## src/rtl/spi_led_pkg.sv

```systemverilog
// Shared definitions for the SPI-fed RGB LED PWM block: channel count,
// byte-sequencing states and the state-advance helper.
package spi_led_pkg;

    localparam int CHANNELS = 3;

    typedef enum logic [1:0] {
        ST_R = 2'd0,
        ST_G = 2'd1,
        ST_B = 2'd2
    } state_t;

    function automatic state_t next_state(input state_t s);
        case (s)
            ST_R:    return ST_G;
            ST_G:    return ST_B;
            default: return ST_R;
        endcase
    endfunction

endpackage

```

## src/rtl/spi_led_sync.sv

```systemverilog
// Two-flop synchroniser for a single asynchronous level into the clk domain.
module spi_led_sync (
    input  logic clk,
    input  logic nreset,
    input  logic async_in,
    output logic sync_out
);

    logic meta_reg;
    logic sync_reg;

    always_ff @(posedge clk) begin
        if (!nreset) begin
            meta_reg <= 1'b0;
            sync_reg <= 1'b0;
        end else begin
            meta_reg <= async_in;
            sync_reg <= meta_reg;
        end
    end

    assign sync_out = sync_reg;

endmodule

```

## src/rtl/spi_led_pwm.sv

```systemverilog
// SPI-fed RGB LED driver: bytes arrive as R,G,B frames, are shadowed, and are
// applied to three PWM channels at the counter wrap. SPI_LED_GAMMA_EN squares duties.
module spi_led_pwm
    import spi_led_pkg::*;
#(
    parameter int DATAWIDTH = 8
) (
    input  logic                 clk,
    input  logic                 nreset,
    input  logic [DATAWIDTH-1:0] data,
    input  logic                 data_rdy,
    input  logic                 nsel,
    output logic                 pwm_r,
    output logic                 pwm_g,
    output logic                 pwm_b,
    output logic                 frame_done
);

    logic                 rdy_sync;
    logic                 nsel_sync;
    logic                 rdy_prev_reg;
    state_t               state_reg;
    logic                 pending_reg;
    logic                 frame_done_reg;
    logic [DATAWIDTH-1:0] cnt_reg;
    logic                 byte_strobe;
    logic                 frame_cap;
    logic                 apply_frame;
    logic [CHANNELS-1:0]  pwm_vec;

    spi_led_sync u_sync_rdy (
        .clk      (clk),
        .nreset   (nreset),
        .async_in (data_rdy),
        .sync_out (rdy_sync)
    );

    spi_led_sync u_sync_nsel (
        .clk      (clk),
        .nreset   (nreset),
        .async_in (nsel),
        .sync_out (nsel_sync)
    );

    // Bytes are only accepted while the chip is selected.
    assign byte_strobe = rdy_sync & ~rdy_prev_reg & ~nsel_sync;
    assign frame_cap   = byte_strobe && (state_reg == ST_B);
    assign apply_frame = (cnt_reg == {DATAWIDTH{1'b1}}) && pending_reg;

    always_ff @(posedge clk) begin
        if (!nreset) begin
            state_reg      <= ST_R;
            rdy_prev_reg   <= 1'b0;
            pending_reg    <= 1'b0;
            frame_done_reg <= 1'b0;
            cnt_reg        <= '0;
        end else begin
            rdy_prev_reg   <= rdy_sync;
            cnt_reg        <= cnt_reg + 1'b1;
            frame_done_reg <= frame_cap;

            if (nsel_sync) begin
                state_reg <= ST_R;
            end else if (byte_strobe) begin
                state_reg <= next_state(state_reg);
            end

            // A frame finishing on the wrap cycle keeps pending set for the next wrap.
            if (frame_cap) begin
                pending_reg <= 1'b1;
            end else if (apply_frame) begin
                pending_reg <= 1'b0;
            end
        end
    end

    for (genvar gi = 0; gi < CHANNELS; gi++) begin : g_ch
        logic [DATAWIDTH-1:0] shadow_reg;
        logic [DATAWIDTH-1:0] duty_reg;
        logic [DATAWIDTH-1:0] duty_load;
        logic                 pwm_reg;

`ifdef SPI_LED_GAMMA_EN
        logic [2*DATAWIDTH-1:0] square;
        assign square    = {{DATAWIDTH{1'b0}}, shadow_reg} * {{DATAWIDTH{1'b0}}, shadow_reg};
        assign duty_load = square[2*DATAWIDTH-1:DATAWIDTH];
`else
        assign duty_load = shadow_reg;
`endif

        always_ff @(posedge clk) begin
            if (!nreset) begin
                shadow_reg <= '0;
                duty_reg   <= '0;
                pwm_reg    <= 1'b0;
            end else begin
                if (byte_strobe && (state_reg == state_t'(2'(gi)))) begin
                    shadow_reg <= data;
                end
                if (apply_frame) begin
                    duty_reg <= duty_load;
                end
                pwm_reg <= (cnt_reg < duty_reg);
            end
        end

        assign pwm_vec[gi] = pwm_reg;
    end

    assign pwm_r      = pwm_vec[0];
    assign pwm_g      = pwm_vec[1];
    assign pwm_b      = pwm_vec[2];
    assign frame_done = frame_done_reg;

endmodule
```

## config.mk

```make
export PLATFORM = asap7
export DESIGN_NAME = spi_led_pwm
export DESIGN_NICKNAME = d
export VERILOG_FILES = /design/src/rtl/spi_led_pkg.sv /design/src/rtl/spi_led_sync.sv /design/src/rtl/spi_led_pwm.sv
export SDC_FILE = /design/constraint.sdc
export NUM_CORES = 1
export LEC_CHECK = 0
export BUFFER_PORTS_ARGS = -buffer_cell BUFx3_ASAP7_75t_R
export CAP_MARGIN = 20
export CORE_MARGIN = 2.5
export CORE_UTILIZATION = 50
export CORNER = WC
export CTS_CLUSTER_DIAMETER = 15
export DETAILED_ROUTE_END_ITERATION = 16
export PLACE_DENSITY = 0.65
export SYNTH_ARGS = -nofsm -noshare
export SYNTH_HDL_FRONTEND = slang
export SYNTH_SLANG_ARGS = --single-unit
```

## constraint.sdc

```tcl
# times in ps, capacitances in fF
create_clock -name clk -period 480 [get_ports clk]
set_input_delay 48 -clock clk [delete_from_list [all_inputs] [get_ports clk]]
set_output_delay 48 -clock clk [all_outputs]
set_load 5 [all_outputs]
```

Yosys cells after proc, flatten, opt, wreduce, memory -nomap -nowiden
Cells that the tools add are included.
Widths: inputs -> output; s select.
Word-level totals
  register bits: 68
  bits in latches: 0
  RAM bits: 0
  ROM bits: 0
  input port bits: 12
  memories: 0
Cells by class
  add/sub/neg operators: 1
  $mul: 0
  divide/modulo/power cells: 0
  $lt $le $gt $ge: 3
  equality and inequality tests: 3
  shift-type cells: 0
  muxes and demuxes: 3
  bitwise logic cells: 5
  reductions and logical operators: 7
Operators by type and width (number)
  $lt 8x8->1: 3
  $add 8x1->8 const B: 1
  $eq 8x8->1 const B: 1
  $logic_and 1x1->1: 4
  $pmux 2 s2: 1
  $not 1->1: 3
  $and 1x1->1: 2
  $eq 2x1->1 const B: 1
  $eq 2x2->1 const B: 1
  $logic_not 2->1: 1
  $mux 1: 2
  $reduce_bool 2->1: 1
  $reduce_or 2->1: 1

Longest topological paths before layout
Gate-level depths: netlist (run 1).
  depth after elaboration: 5
  mapped depth: 7
  mapped depth without buffers: 4

By module
From an unflattened synthesis (run 1), not the netlist that was laid out.
Second synthesis, totals
  cell total of the unflattened synthesis: 364
  area, all modules: 46.860 um2
By module, submodules not included
  spi_led_pwm: instances 1, cells each 352, area each 44.906 um2
  spi_led_sync: instances 2, cells each 6, area each 0.977 um2

Worst setup path after synthesis (run 1)
OpenSTA, ideal clock, no wires.
  path kind: reg2reg
  start: register cnt_reg[3]
  end: register g_ch[1].duty_reg[5]
  library setup time: 27.3 ps
  arrival time: 414.0 ps
  required time: 452.7 ps
  slack: 38.7 ps
  cell stages (with the launch flop): 7
  buffers on the path: 2
  clock period less this slack: 441.3 ps
  cell sequence: DFFHQNx1 OR5x1 OR5x1 BUFx2 NAND2x1 OA211x2 BUFx3
Between the ends
  longest elaborated chain between the ends: 2
Ends and longest elaborated chain
  start, declared: RTL line spi_led_pwm.sv:25  | logic [DATAWIDTH-1:0] cnt_reg;
  start signal, assigned: RTL line spi_led_pwm.sv:59  | cnt_reg <= cnt_reg + 1'b1;
  $eq 8x8->1: RTL line spi_led_pwm.sv:48  | assign apply_frame = (cnt_reg == {DATAWIDTH{1'b1}}) && pending_reg;
  $logic_and 1x1->1: RTL line spi_led_pwm.sv:48
  end signal, assigned: RTL line spi_led_pwm.sv:101  | duty_reg <= duty_load;
  end, declared: RTL line spi_led_pwm.sv:79  | logic [DATAWIDTH-1:0] duty_reg;
Every way passes these cells.
A chain may end at the register's enable or synchronous reset.

Worst setup path in the final report (run 1)
  start: register cnt_reg[3]
  end: register g_ch[0].duty_reg[2]
Between the ends
  longest elaborated chain between the ends: 2
Ends and longest elaborated chain (RTL line)
  $eq 8x8->1: spi_led_pwm.sv:48
  $logic_and 1x1->1: spi_led_pwm.sv:48
  end signal, assigned: spi_led_pwm.sv:101
  end, declared: spi_led_pwm.sv:79
Every way passes these cells.

==> run summary, run 1 <==
For the post-layout net count, the log shows 348. Setup violations remaining at the end of the flow were counted as 0. Count of cell instances traversed by the critical path: 5. The cell repeated most along the worst path was OR5x1. The detailed-route via count was 2,627. The starting density of the core came out at 51.3%. The start of the worst register-to-register path is cnt_reg[3]$_SDFF_PN0_.

The critical setup path kind is flip-flop to flip-flop. The cell class contributing the biggest share of worst-path delay was simple AND/OR/NAND/NOR gates. The post-detailed-route wirelength per cell was 1.70 um.

The slowest stage of the critical path belongs to the cell DFFHQNx1. VDD sags by at most 1.42 mV. The buffer and inverter count on the worst path was 1; the portion of the clock cycle consumed by the worst path in the final layout was 93.3%.

The most critical setup path has its endpoint at g_ch[0].duty_reg[2]$_SDFFE_PN0P_. Counting the buffers created by CTS gives 9. When the netlist entered floorplanning its net count stood at 372. The worst register-to-register path has a depth of 5.

Largest net degree at the start of global routing: 56. The later pin in the worst-skew pair is clocked with a latency of 98 ps. The area fraction of the dominant cell type after synthesis works out to 42.6%.

For the number of standard cells in the layout, taps in and fillers out, the log shows 411. The detailed placement HPWL came out at 482 um. Setup repair after global routing left no endpoint under its margin. Sorting the synthesized cells by area gives the leading types as DFFHQNx1 43%, OA211x2 14%, NAND2x1 7.9%. The run gives 1150 um as the wire length of the first global-routing pass. In this run the remaining antenna-violating nets after routing total 0. Data on the critical path arrives at its endpoint at 524 ps. The run gives 1 as the synthesis warning total. The clock arrives with 9.78 ps of skew. The longest clock path from root to sink contains 2 buffers.

For this run, the total global-route usage over all layers was measured as 4.09%. After technology mapping, the gate count stands at 360. After detailed routing, the wire length on M2 is 329 um. After detailed routing, the number of remaining DRC violations is 0.

Headroom to the max-slew limit came out at 45.9%. For this design the static power due to leakage is 657 nW. The worst reg-to-reg setup slack is 32 ps.

Startpoint of the worst setup timing path: cnt_reg[3]$_SDFF_PN0_. After detailed routing, the M3 layer carries 309 um of wire. The H-tree generated during clock tree synthesis spans 3 levels. Measured on the finished design, the core utilization comes to 52.6%.

The final max-slew violation count is 0. Across all hold checks on the routed design, the worst slack comes to 17.3 ps. Before antenna repair, the detailed router went through 3 iterations.

The endpoint identified for the worst register-to-register timing path is g_ch[0].duty_reg[2]$_SDFFE_PN0P_. CTS placed an instance of BUFx2 at the clock tree root. After floorplanning, the core was divided into 35 placement rows. The first routing iteration left 115 violations. The maximum clock rate was 2230 MHz. 0 antenna diodes ended up in the layout. The run gives 0 as the total grt overflow.

The total of cells resized after clock tree synthesis is 0. In this design, the stage delay of the slowest critical-path cell is 105 ps. The die is 14.7 um wide.

Max-cap violations in this run came to 0. The maximum fanout encountered on the critical timing path is 48, and the required arrival time at the worst endpoint is 556 ps. Traced cell by cell, the critical path runs through OR5x1 -> OR5x1 -> BUFx5 -> NAND2x1 -> OA211x2. The count of buffers from port buffering is 15, and the post-layout total power is 241 uW.

A synthesized cell averages 0.129 um^2. DFFHQNx1 takes more of the synthesized area than any other cell. The slew at the pin closest to its max-slew limit is 173 ps, and the final total negative setup slack is 0 ps. The cell area that synthesis handed to floorplanning was 46.6 um^2. In this run, placement finished with an instance count of 383. The die covers 215 um^2. The synthesis-to-layout area growth is 2.47%. The floorplan step defined a core boundary enclosing 90.8 um^2. Of the cells placed in the final design, the portion with a size suffix greater than 1 is 39.6%. The time the final worst path needs with I/O delays and setup was 448 ps. TritonCTS built the clock tree. The y dimension of the die was 14.7 um; the routability congestion estimate was 0.536. For the final-report hold violation count, the log shows 0.

The final wirelength is 698 um, and the register bit total from synthesis is 68. Sequential elements use 42.6% of the synthesized area. The routed design uses 45 um of M4 wire. After clock tree synthesis, the clock-pin slew on the worst setup and hold paths is 58 ps.

The type of element capturing the critical path was a flip-flop. Startpoint type of the worst setup path: a flip-flop. Using the TritonRoute via totals, the vias-per-cell ratio works out to 6.39. During I/O placement, the number of pins put on the boundary was 16. Clock sink count: 68. The tightest min-delay check is of the input port to flip-flop type.

The via count of the first global-routing pass is 2,479, and the cell area power density is 5040 nW/um^2. Counting distinct cell types in the post-synthesis netlist gives 25. The flow ran to the end, and the final reports show no timing, DRC or antenna violations.
==> synthesized netlist by cell type <==
cell type,instances
AOI21x1,3
INVx2,1
BUFx6f,2
BUFx3,21
OAI22x1,3
NOR3x1,3
AO21x1,5
INVx1,43
DFFHQNx1,68
NOR2x1,5
OA211x2,54
BUFx2,47
OR2x2,9
OR5x1,5
OA222x2,3
OAI21x1,7
OR3x1,8
AND2x2,7
AOI22x1,4
XOR2x2,4
OA21x2,1
AND3x1,7
XNOR2x2,5
AO22x1,3
NAND2x1,42
==> routing by layer <==
layer | share of wire [%] | global-route usage, % | vias to the layer above
M1 | - | - | 1110
M2 | 47 | 9.73 | 1419
M3 | 44 | 7.25 | 77
M4 | 6.4 | 1.70 | 17
M5 | 1.9 | 1.37 | 2
M6 | 0 | 0 | 2
M7 | 0 | 0 | -
==> how the worst min path moves through the flow <==
stage,slack (ps),from,cells past startpoint,end
6_report,17,data[0],3,g_ch[1].duty_load[0]$_SDFFE_PN0P_
5_1_grt,7,data[5],3,g_ch[0].duty_load[5]$_SDFFE_PN0P_
4_1_cts,14,data[5],3,g_ch[0].duty_load[5]$_SDFFE_PN0P_
3_5_place_dp,73,u_sync_nsel.meta_reg$_SDFF_PN0_,1,u_sync_nsel.sync_out$_SDFF_PN0_
3_3_place_gp,74,u_sync_nsel.meta_reg$_SDFF_PN0_,1,u_sync_nsel.sync_out$_SDFF_PN0_
2_1_floorplan,58,nsel,1,u_sync_nsel.meta_reg$_SDFF_PN0_
==> worst min-delay path: stages <==
cell	delay [ps]
BUFx2	23
BUFx3	27
OA211x2	46
==> cells in the final DEF, fill, tap and decap left out, drive strengths merged <==
cell type / count
DFFHQN: 68
OA211: 54
INV: 48
BUF: 47
NAND2: 42
OR2: 9
OR3: 8
AND3: 7
OAI21: 7
AND2: 7
OR5: 5
XNOR2: 5
AO21: 5
NOR2: 5
XOR2: 4
AOI22: 4
AOI21: 3
OA222: 3
AO22: 3
NOR3: 3
OAI22: 3
OA21: 1
==> where the power goes <==
group / switching [mW] / internal [mW]
sequential: 0.00141 / 0.133
combinational: 0.00637 / 0.00683
clock: 0.0492 / 0.0429
total: 0.0570 / 0.183
==> cell families after synthesis <==
| kind of cell | count (synthesis) | synth area share (%) |
|---|---|---|
| buffers and inverters | 114 | 16.1 |
| AO/OA/AOI/OAI | 83 | 21.3 |
| flip-flops | 68 | 42.6 |
| AND/OR/NAND/NOR | 86 | 16.9 |
| XOR/XNOR | 9 | 3.10 |
==> cell type report <==
class	instances	area (um^2)
clock buffer	12	1.37
tap	70	2.04
multi-input combinational	178	19.3
inverter	44	1.94
sequential	68	19.8
timing repair buffer	35	2.96
clock inverter	4	0.335
fill	451	43.1
==> stage by stage <==
stage | worst slack, ps | cell area, um^2
after floorplan | 38.7 | 46.6
after global placement | 52.7 | 45.2
after detailed placement | 44.2 | 45.2
after CTS | 34.9 | 47.7
after global routing | 15.8 | 47.7
final | 32.1 | 47.7
==> what timing repair did <==
action,CTS,global route
setup endpoints to repair,0,0
endpoints found under the hold margin,18,0
hold buffers,12,0
setup buffers,0,0
No activity file was read; power rests on OpenSTA's default activity.
==> inputs of run 2 (changes only) <==
Settings changed: BUFFER_PORTS_ARGS -buffer_cell BUFx3_ASAP7_75t_R to -buffer_cell BUFx2_ASAP7_75t_R.
==> run summary, run 2 (synthesized netlist as in run 1, its figures left out) <==
The clock-pin slew reported for the worst setup and hold paths after clock tree synthesis is 59 ps (about the same), and the synthesis-to-layout area growth is 2.97%. The worst register-to-register path begins at cnt_reg[3]$_SDFF_PN0_. The smallest hold slack was 18.5 ps (+1.20 ps). The endpoint identified for the worst register-to-register timing path is g_ch[0].duty_reg[7]$_SDFFE_PN0P_. The portion of the clock cycle consumed by the worst path in the final layout was 89.5% (-3.8 points). The cell repeated most along the worst path was OR5x1.

The cell area after placement is 45.1 um^2 (-0.26%), and the worst-case reg-to-reg path depth is 5 (unchanged). Post-route worst setup slack: 50.2 ps (+18.2 ps). For the clock latency reported for the late side of the worst-skew pair, the log shows 98 ps (about the same). For the data arrival time of the critical path, the log shows 502 ps (-21 ps).

The number of standard cells in the layout, taps in and fillers out is 411 (unchanged), and the count of final setup violators is 0 (unchanged). The maximum fanout encountered on the critical timing path is 48 (unchanged), and the largest net degree at the start of global routing is 49 (-13%). The type of the most critical hold path was input port to flip-flop. The final-report hold violation count was 0 (unchanged); the number of violations of the max-capacitance limit was 0 (unchanged). The logs give 4.02% (-0.077 points) for the global-route usage over all layers and 0 (unchanged) for the number of inserted diodes. The area of the die was 215 um^2 (unchanged); the number of instances on the worst hold path was 3 (unchanged).

TritonCTS built the clock tree. The tools report the wire length of the first global-routing pass as 1120 um (-2.4%). The maximum buffer depth of the clock tree was 2 (unchanged); the cell area power density was 5320 nW/um^2 (+5.4%). The startpoint type of the worst setup path is a flip-flop.

The largest incremental delay on the critical path is 105 ps (about the same). The tools report the detailed-route via count as 2,642 (+0.57%). The signal on the critical path passes through OR5x1 -> OR5x1 -> BUFx6f -> NAND2x1 -> OA211x2.

The y dimension of the die was 14.7 um (unchanged). The die outline width was 14.7 um (unchanged); the relative max-transition margin was 42.7% (-3.3 points). The run gives 477 um (-1.1%) as the detailed placement HPWL. The final max-slew violation count was 0 (unchanged). The logs give 51.3% (unchanged) for the starting density of the core and 0 (unchanged) for the total grt overflow. The floorplan row count was 35 (unchanged).

The run gives 1.95 mV (+37%) as the peak ir drop on the vdd network. The final wirelength is 685 um (-1.9%). The area of all placed cells without fillers is 48.0 um^2 (+0.49%), and the share of post-route cells with drive strength above 1 is 39.6% (unchanged). Final antenna-violating net count: 0 (unchanged). The path with the worst hold slack has its endpoint at g_ch[0].duty_load[0]$_SDFFE_PN0P_. Time the final worst path needs with I/O delays and setup: 430 ps (-18.2 ps). Boundary pin count: 16 (unchanged).

The sum of M4 wire segment lengths after detailed routing is 47 um (+4.4%). The vias per cell was 6.43 (+0.57%); the number of DRC markers after the initial detailed-route iteration was 114 (-0.87%). The post-layout net count is 348 (unchanged), and the clock sink count is 68 (unchanged).

Slew at the pin closest to its max-slew limit: 183 ps (+10.4 ps). Post-detailed-route wirelength per cell: 1.67 um (-1.9%). The worst setup path is captured at a flip-flop.

The maximum clock rate is 2330 MHz (+4.2%). On the critical path, the stage with the largest delay is an instance of DFFHQNx1. The run gives 10.1 ps (+0.301 ps) as the worst clock skew on the final layout. Setup repair after global routing left no endpoint under its margin. The total routed wire length on the M2 layer is 324 um (-1.5%).

Count of buffers from port buffering: 15 (unchanged). In this run the most critical hold path is launched from data[0]. The critical setup path kind is flip-flop to flip-flop.

The logs give 2,373 (-4.3%) for the via count of the first global-routing pass and 0 (unchanged) for the remaining design rule violation count. Cell class contributing the biggest share of worst-path delay: simple AND/OR/NAND/NOR gates. The flow ran to the end, and the final reports show no timing, DRC or antenna violations. The buffer and inverter count on the worst path came out at 1 (unchanged). The library cell used most frequently in the layout, excluding fill and tap cells, is DFFHQNx1. The logs give 50 ps (+18 ps) for the worst reg-to-reg setup slack and 294 um (-4.9%) for the M3 wirelength from detailed routing. The library cells used most frequently in the layout, excluding fill and tap cells, are 68 x DFFHQNx1, 54 x OA211x2, 43 x INVx1, 42 x NAND2x1, 41 x BUFx2.

Number of iterations in the first detailed-routing pass: 4 (+1). The cell sitting at the root of the clock tree is a BUFx2. The run gives 62.1 ps (+17.9 ps) as the post-place setup slack. The required arrival time at the worst endpoint is 553 ps (-3 ps), and the final total negative setup slack is 0 ps (unchanged).

Leakage power total: 659 nW (+0.33%). For the routability congestion estimate, the log shows 0.531 (-0.97%). Placed instance count: 383 (unchanged).

The run gives 9 (unchanged) as the number of clock buffers inserted by TritonCTS. The count of H-tree levels built during CTS was 3 (unchanged); the number of fill cells in the layout was 464 (+2.9%). The run gives 90.8 um^2 (unchanged) as the area of the core region.
[run 2: how the worst max path moves through the flow]
stage	endpoint	cells past startpoint	slack, ps	startpoint
after floorplan	g_ch[1].duty_reg[5]$_SDFFE_PN0P_	6	39	cnt_reg[3]$_SDFF_PN0_
after global placement	g_ch[1].duty_reg[1]$_SDFFE_PN0P_	5	65	cnt_reg[3]$_SDFF_PN0_
after detailed placement	g_ch[0].duty_reg[6]$_SDFFE_PN0P_	5	62	cnt_reg[3]$_SDFF_PN0_
after CTS	g_ch[2].duty_reg[5]$_SDFFE_PN0P_	5	51	cnt_reg[3]$_SDFF_PN0_
after global routing	g_ch[0].duty_reg[7]$_SDFFE_PN0P_	5	35	cnt_reg[3]$_SDFF_PN0_
final	g_ch[0].duty_reg[7]$_SDFFE_PN0P_	5	50	cnt_reg[3]$_SDFF_PN0_
[run 2: power by group]
group | internal, mW | leakage [nW] | switching, mW
clock network | 0.0583 | 37.4 | 0.0485
logic | 0.00657 | 448 | 0.00632
registers | 0.133 | 173 | 0.00139
total | 0.198 | 659 | 0.0562
[run 2: through the flow]
stage	total power, mW	util (%)
floorplan	0.151	-
global placement	0.153	49.6
detailed placement	0.153	49.6
CTS	0.256	52.8
global route	0.261	52.8
finish	0.255	52.8
[run 2: tightest hold or removal path: cells and delay by family]
kind	cells	cell delay [ps]
AOI/OAI and AO/OA	1	47
buffers and inverters	2	52
[run 2: area by class of cell]
| class | instances | area [um^2] | share of cell area, % |
|---|---|---|---|
| Timing Repair Buffer | 35 | 2.84 | 5.93 |
| Clock buffer | 13 | 1.81 | 3.77 |
| Sequential cell | 68 | 19.8 | 41.3 |
| Inverter | 44 | 1.94 | 4.04 |
| Multi-Input combinational cell | 178 | 19.3 | 40.2 |
| Tap cell | 70 | 2.04 | 4.25 |
| Clock inverter | 3 | 0.248 | 0.517 |
[run 2: routing by layer]
layer  track usage, %  up-vias  part of all wire [%]
M1                  -     1110                     -
M2               9.84     1418                    47
M3               6.79       94                    43
M4               1.64       16                   6.9
M5               1.47        2                   2.6
M6                  0        2                     0
M7                  0        -                     0
[run 2: timing repair]
item / in CTS / in global routing
gates resized for setup: 0 / 0
setup buffers: 0 / 0
endpoints found under the hold margin: 18 / 0
hold buffers: 12 / 0
==> inputs of run 3 (changes only) <==
Settings changed: CORE_ASPECT_RATIO from default to 0.6, CORE_MARGIN 2.5 to 1.2, SYNTH_HIERARCHICAL from default to 1, SYNTH_MINIMUM_KEEP_SIZE from default to 0.
==> run summary, run 3 <==
Starting density of the core: 51.8% (+0.45 points). For the instance count of the mapped netlist, the log shows 364 (+1.1%). The run gives 16 (unchanged) as the boundary pin count. The simple-gate area share of the yosys netlist works out to 16.8% (-0.16 points). Setup repair after global routing left no endpoint under its margin. The largest net degree at the start of global routing is 53 (+8.2%). For the maximum clock rate, the log shows 2140 MHz (-8.0%). The type of element capturing the critical path was a flip-flop. The vias per cell is 6.63 (+3.2%). The run gives 34 (+33) as the synthesis warning total. The startpoint type of the worst setup path was a flip-flop. The floorplan row count is 27 (-23%). The area of the die is 147 um^2 (-31%). The setup path with the least slack is of type flip-flop to flip-flop. By area the synthesized netlist is led by DFFHQNx1 42%, OA211x2 14%, NAND2x1 8.4%.

The final max-slew violation count was 0 (unchanged). Sequential-to-total area share from yosys stat: 42.3% (-0.24 points). The run finished with clean final reports. The area fraction of the dominant cell type after synthesis came out at 42.3% (-0.24 points). The via count of the first global-routing pass came out at 2,353 (-0.84%). The largest incremental delay on the critical path was 95 ps (-10 ps). The clock latency reported for the late side of the worst-skew pair is 91 ps (-7 ps), and the post-layout total power is 267 uW (+4.6%).

Post-layout net count: 348 (unchanged). For the relative max-transition margin, the log shows 22.7% (-20 points). The detailed-route via count is 2,620 (-0.83%), and the cell area after placement is 45.0 um^2 (-0.13%). The average size of a mapped cell was 0.129 um^2 (-0.54%).

The tools report the number of violations of the max-capacitance limit as 0 (unchanged). The number of DRC markers after the initial detailed-route iteration is 97 (-15%). The dominant cell type by area after synthesis was DFFHQNx1. The run gives 0 (unchanged) as the final-report hold violation count.

Final antenna-violating net count: 0 (unchanged). For the count of final setup violators, the log shows 0 (unchanged). The run gives 452 um (-5.2%) as the detailed placement HPWL. The cell at the slowest stage of the critical path is DFFHQNx1. The share of post-route cells with drive strength above 1 is 41.6% (+2.1 points). Post-detailed-route wirelength per cell: 1.71 um (+2.4%). The global-route usage over all layers is 5.86% (+1.8 points). By area, the combinational part of the netlist is dominated by compound AO/OA/AOI/OAI gates. The top cell types in the final layout, fill and taps aside, are 68 x DFFHQNx1, 56 x OA211x2, 48 x INVx1, 45 x NAND2x1, 26 x BUFx2. The utilization after layout is 52.6% (-0.25 points), and the total grt overflow is 0 (unchanged).

The remaining design rule violation count is 0 (unchanged). The y dimension of the die came out at 9.90 um (-32%). Maximum fanout encountered on the critical timing path: 48 (unchanged).

The leakage power total is 657 nW (-0.37%). The slew at the pin closest to its max-slew limit was 247 ps (+63.9 ps); the final wirelength was 674 um (-1.6%). The number of clock buffers inserted by TritonCTS came out at 9 (unchanged).

The most numerous cell type found on the critical path is OR3x1. The cell class contributing the biggest share of worst-path delay was simple AND/OR/NAND/NOR gates. The time the final worst path needs with I/O delays and setup came out at 467 ps (+37.5 ps).

The cell area power density was 5610 nW/um^2 (+5.5%); the peak ir drop on the vdd network was 2.24 mV (+15%). Relative to the synthesized area, the layout overhead comes to 1.59%. The required arrival time at the worst endpoint came out at 549 ps (-4 ps). The distinct cell type count after synthesis was 30 (+20%); the portion of the clock cycle consumed by the worst path in the final layout was 97.3% (+7.8 points).

The run gives 90.5 um^2 (-0.32%) as the area of the core region. TritonCTS built the clock tree. For the data arrival time of the critical path, the log shows 536 ps (+34 ps). Maximum buffer depth of the clock tree: 2 (unchanged). Leaving out fill and tap cells, the most frequent cell in the layout is DFFHQNx1.

The signal on the critical path passes through OR5x1 -> OR3x1 -> OR3x1 -> BUFx6f -> NAND2x1 -> OA211x2. Post-synth net total: 376 (+1.1%). The wire length of the first global-routing pass was 1110 um (-0.62%); the adder and majority cell fraction of the synthesized area was 0.280% (+0.28 points). The run gives 0 (unchanged) as the total of cells resized after clock tree synthesis. Register bit total from synthesis: 68 (unchanged).

The run gives 3 (unchanged) as the count of H-tree levels built during CTS. Buffer and inverter count on the worst path: 1 (unchanged). The path class of the tightest hold or removal check is input port to flip-flop.

The final total negative setup slack was 0 ps (unchanged); the count of buffers from port buffering was 15 (unchanged). The run gives 0.503 (-5.1%) as the routability congestion estimate. The smallest hold slack came out at 6.40 ps (-12.1 ps).

Yosys instantiated no cell more often than DFFHQNx1. The die outline width was 14.9 um (+1.7%); the number of iterations in the first detailed-routing pass was 4 (unchanged). The number of fill cells in the layout is 465 (+0.22%), and the post-synthesis compound-gate area fraction is 21.7% (+0.38 points). The clock-pin slew reported for the worst setup and hold paths after clock tree synthesis came out at 36 ps (-22 ps). The area of combinational cells with multiple inputs was 19.6 um^2 (+1.7%). The clock root buffer master was BUFx4.

The area of all placed cells without fillers came out at 47.6 um^2 (-0.79%). The number of inserted diodes is 0 (unchanged), and the netlist area before placement is 46.9 um^2 (+0.56%). The clock sink count was 68 (unchanged). For this run, the leading register cell type out of synthesis is DFFHQNx1. The commonest cells after synthesis are 68 x DFFHQNx1, 56 x OA211x2, 48 x INVx1.

The worst clock skew on the final layout was 6.23 ps (-3.86 ps). The run gives 19.8 um^2 (unchanged) as the flip-flop and latch area. Async set or reset register ratio after synthesis: 0% (unchanged). The fraction of synthesized cell area in xor and xnor cells works out to 3.08% (-0.017 points).
-- run 3: per-layer routing --
| layer | track usage (%) | routed length [um] | vias to the layer above |
|---|---|---|---|
| M7 | 0 | 0 | - |
| M6 | 0 | 0 | 0 |
| M5 | 1.77 | 14 | 0 |
| M4 | 2.84 | 50 | 19 |
| M3 | 9.34 | 283 | 89 |
| M2 | 14.9 | 325 | 1411 |
| M1 | - | - | 1101 |
-- run 3: final cells by class --
class	instances	area share, %
flip-flops and latches	68	41.7
multi-input cells	180	41.2
inverters	50	4.66
clock buffers	13	4.35
repair buffers	27	4.32
well taps	54	3.31
clock inverters	3	0.521
-- run 3: power by group --
part | switching [mW] | internal (mW) | total [mW]
Sequential | 0.00116 | 0.134 | 0.135
Combinational | 0.00621 | 0.00606 | 0.0127
Clock | 0.0492 | 0.0698 | 0.119
Total | 0.0565 | 0.210 | 0.267
-- run 3: worst paths after layout --
check / start / endpoint / slack, ps / cells after the start
max reg2reg: cnt_reg[2]$_SDFF_PN0_ / g_ch[0].duty_reg[3]$_SDFFE_PN0P_ / 13 / 6
max: cnt_reg[2]$_SDFF_PN0_ / g_ch[0].duty_reg[3]$_SDFFE_PN0P_ / 13 / 6
min: data[7] / g_ch[1].duty_load[7]$_SDFFE_PN0P_ / 6 / 2
min reg2reg: u_sync_rdy/meta_reg$_SDFF_PN0_ / u_sync_rdy/sync_out$_SDFF_PN0_ / 93 / 2
-- run 3: logic make-up after synthesis --
family	count (synthesis)
xor gates and xnor gates	9
DFF	68
and+or+nand+nor	86
AOI/OAI and AO/OA	84
adders and majority gates	1
buffers and inverters	116
-- run 3: timing repair --
item / 4_1_cts / 5_1_grt
setup buffers: 0 / 0
hold buffers: 2 / 2
endpoints found under the setup margin: 0 / 0
endpoints found under the hold margin: 2 / 3
-- run 3: per-stage QoR --
| step | worst slack, ps | std cells |
|---|---|---|
| final | 12.8 | 395 |
| after global routing | 3.65 | 395 |
| after CTS | 25.7 | 393 |
| after detailed placement | 28.8 | 375 |
| after global placement | 36.6 | 375 |
| after floorplan | 1.31 | 364 |
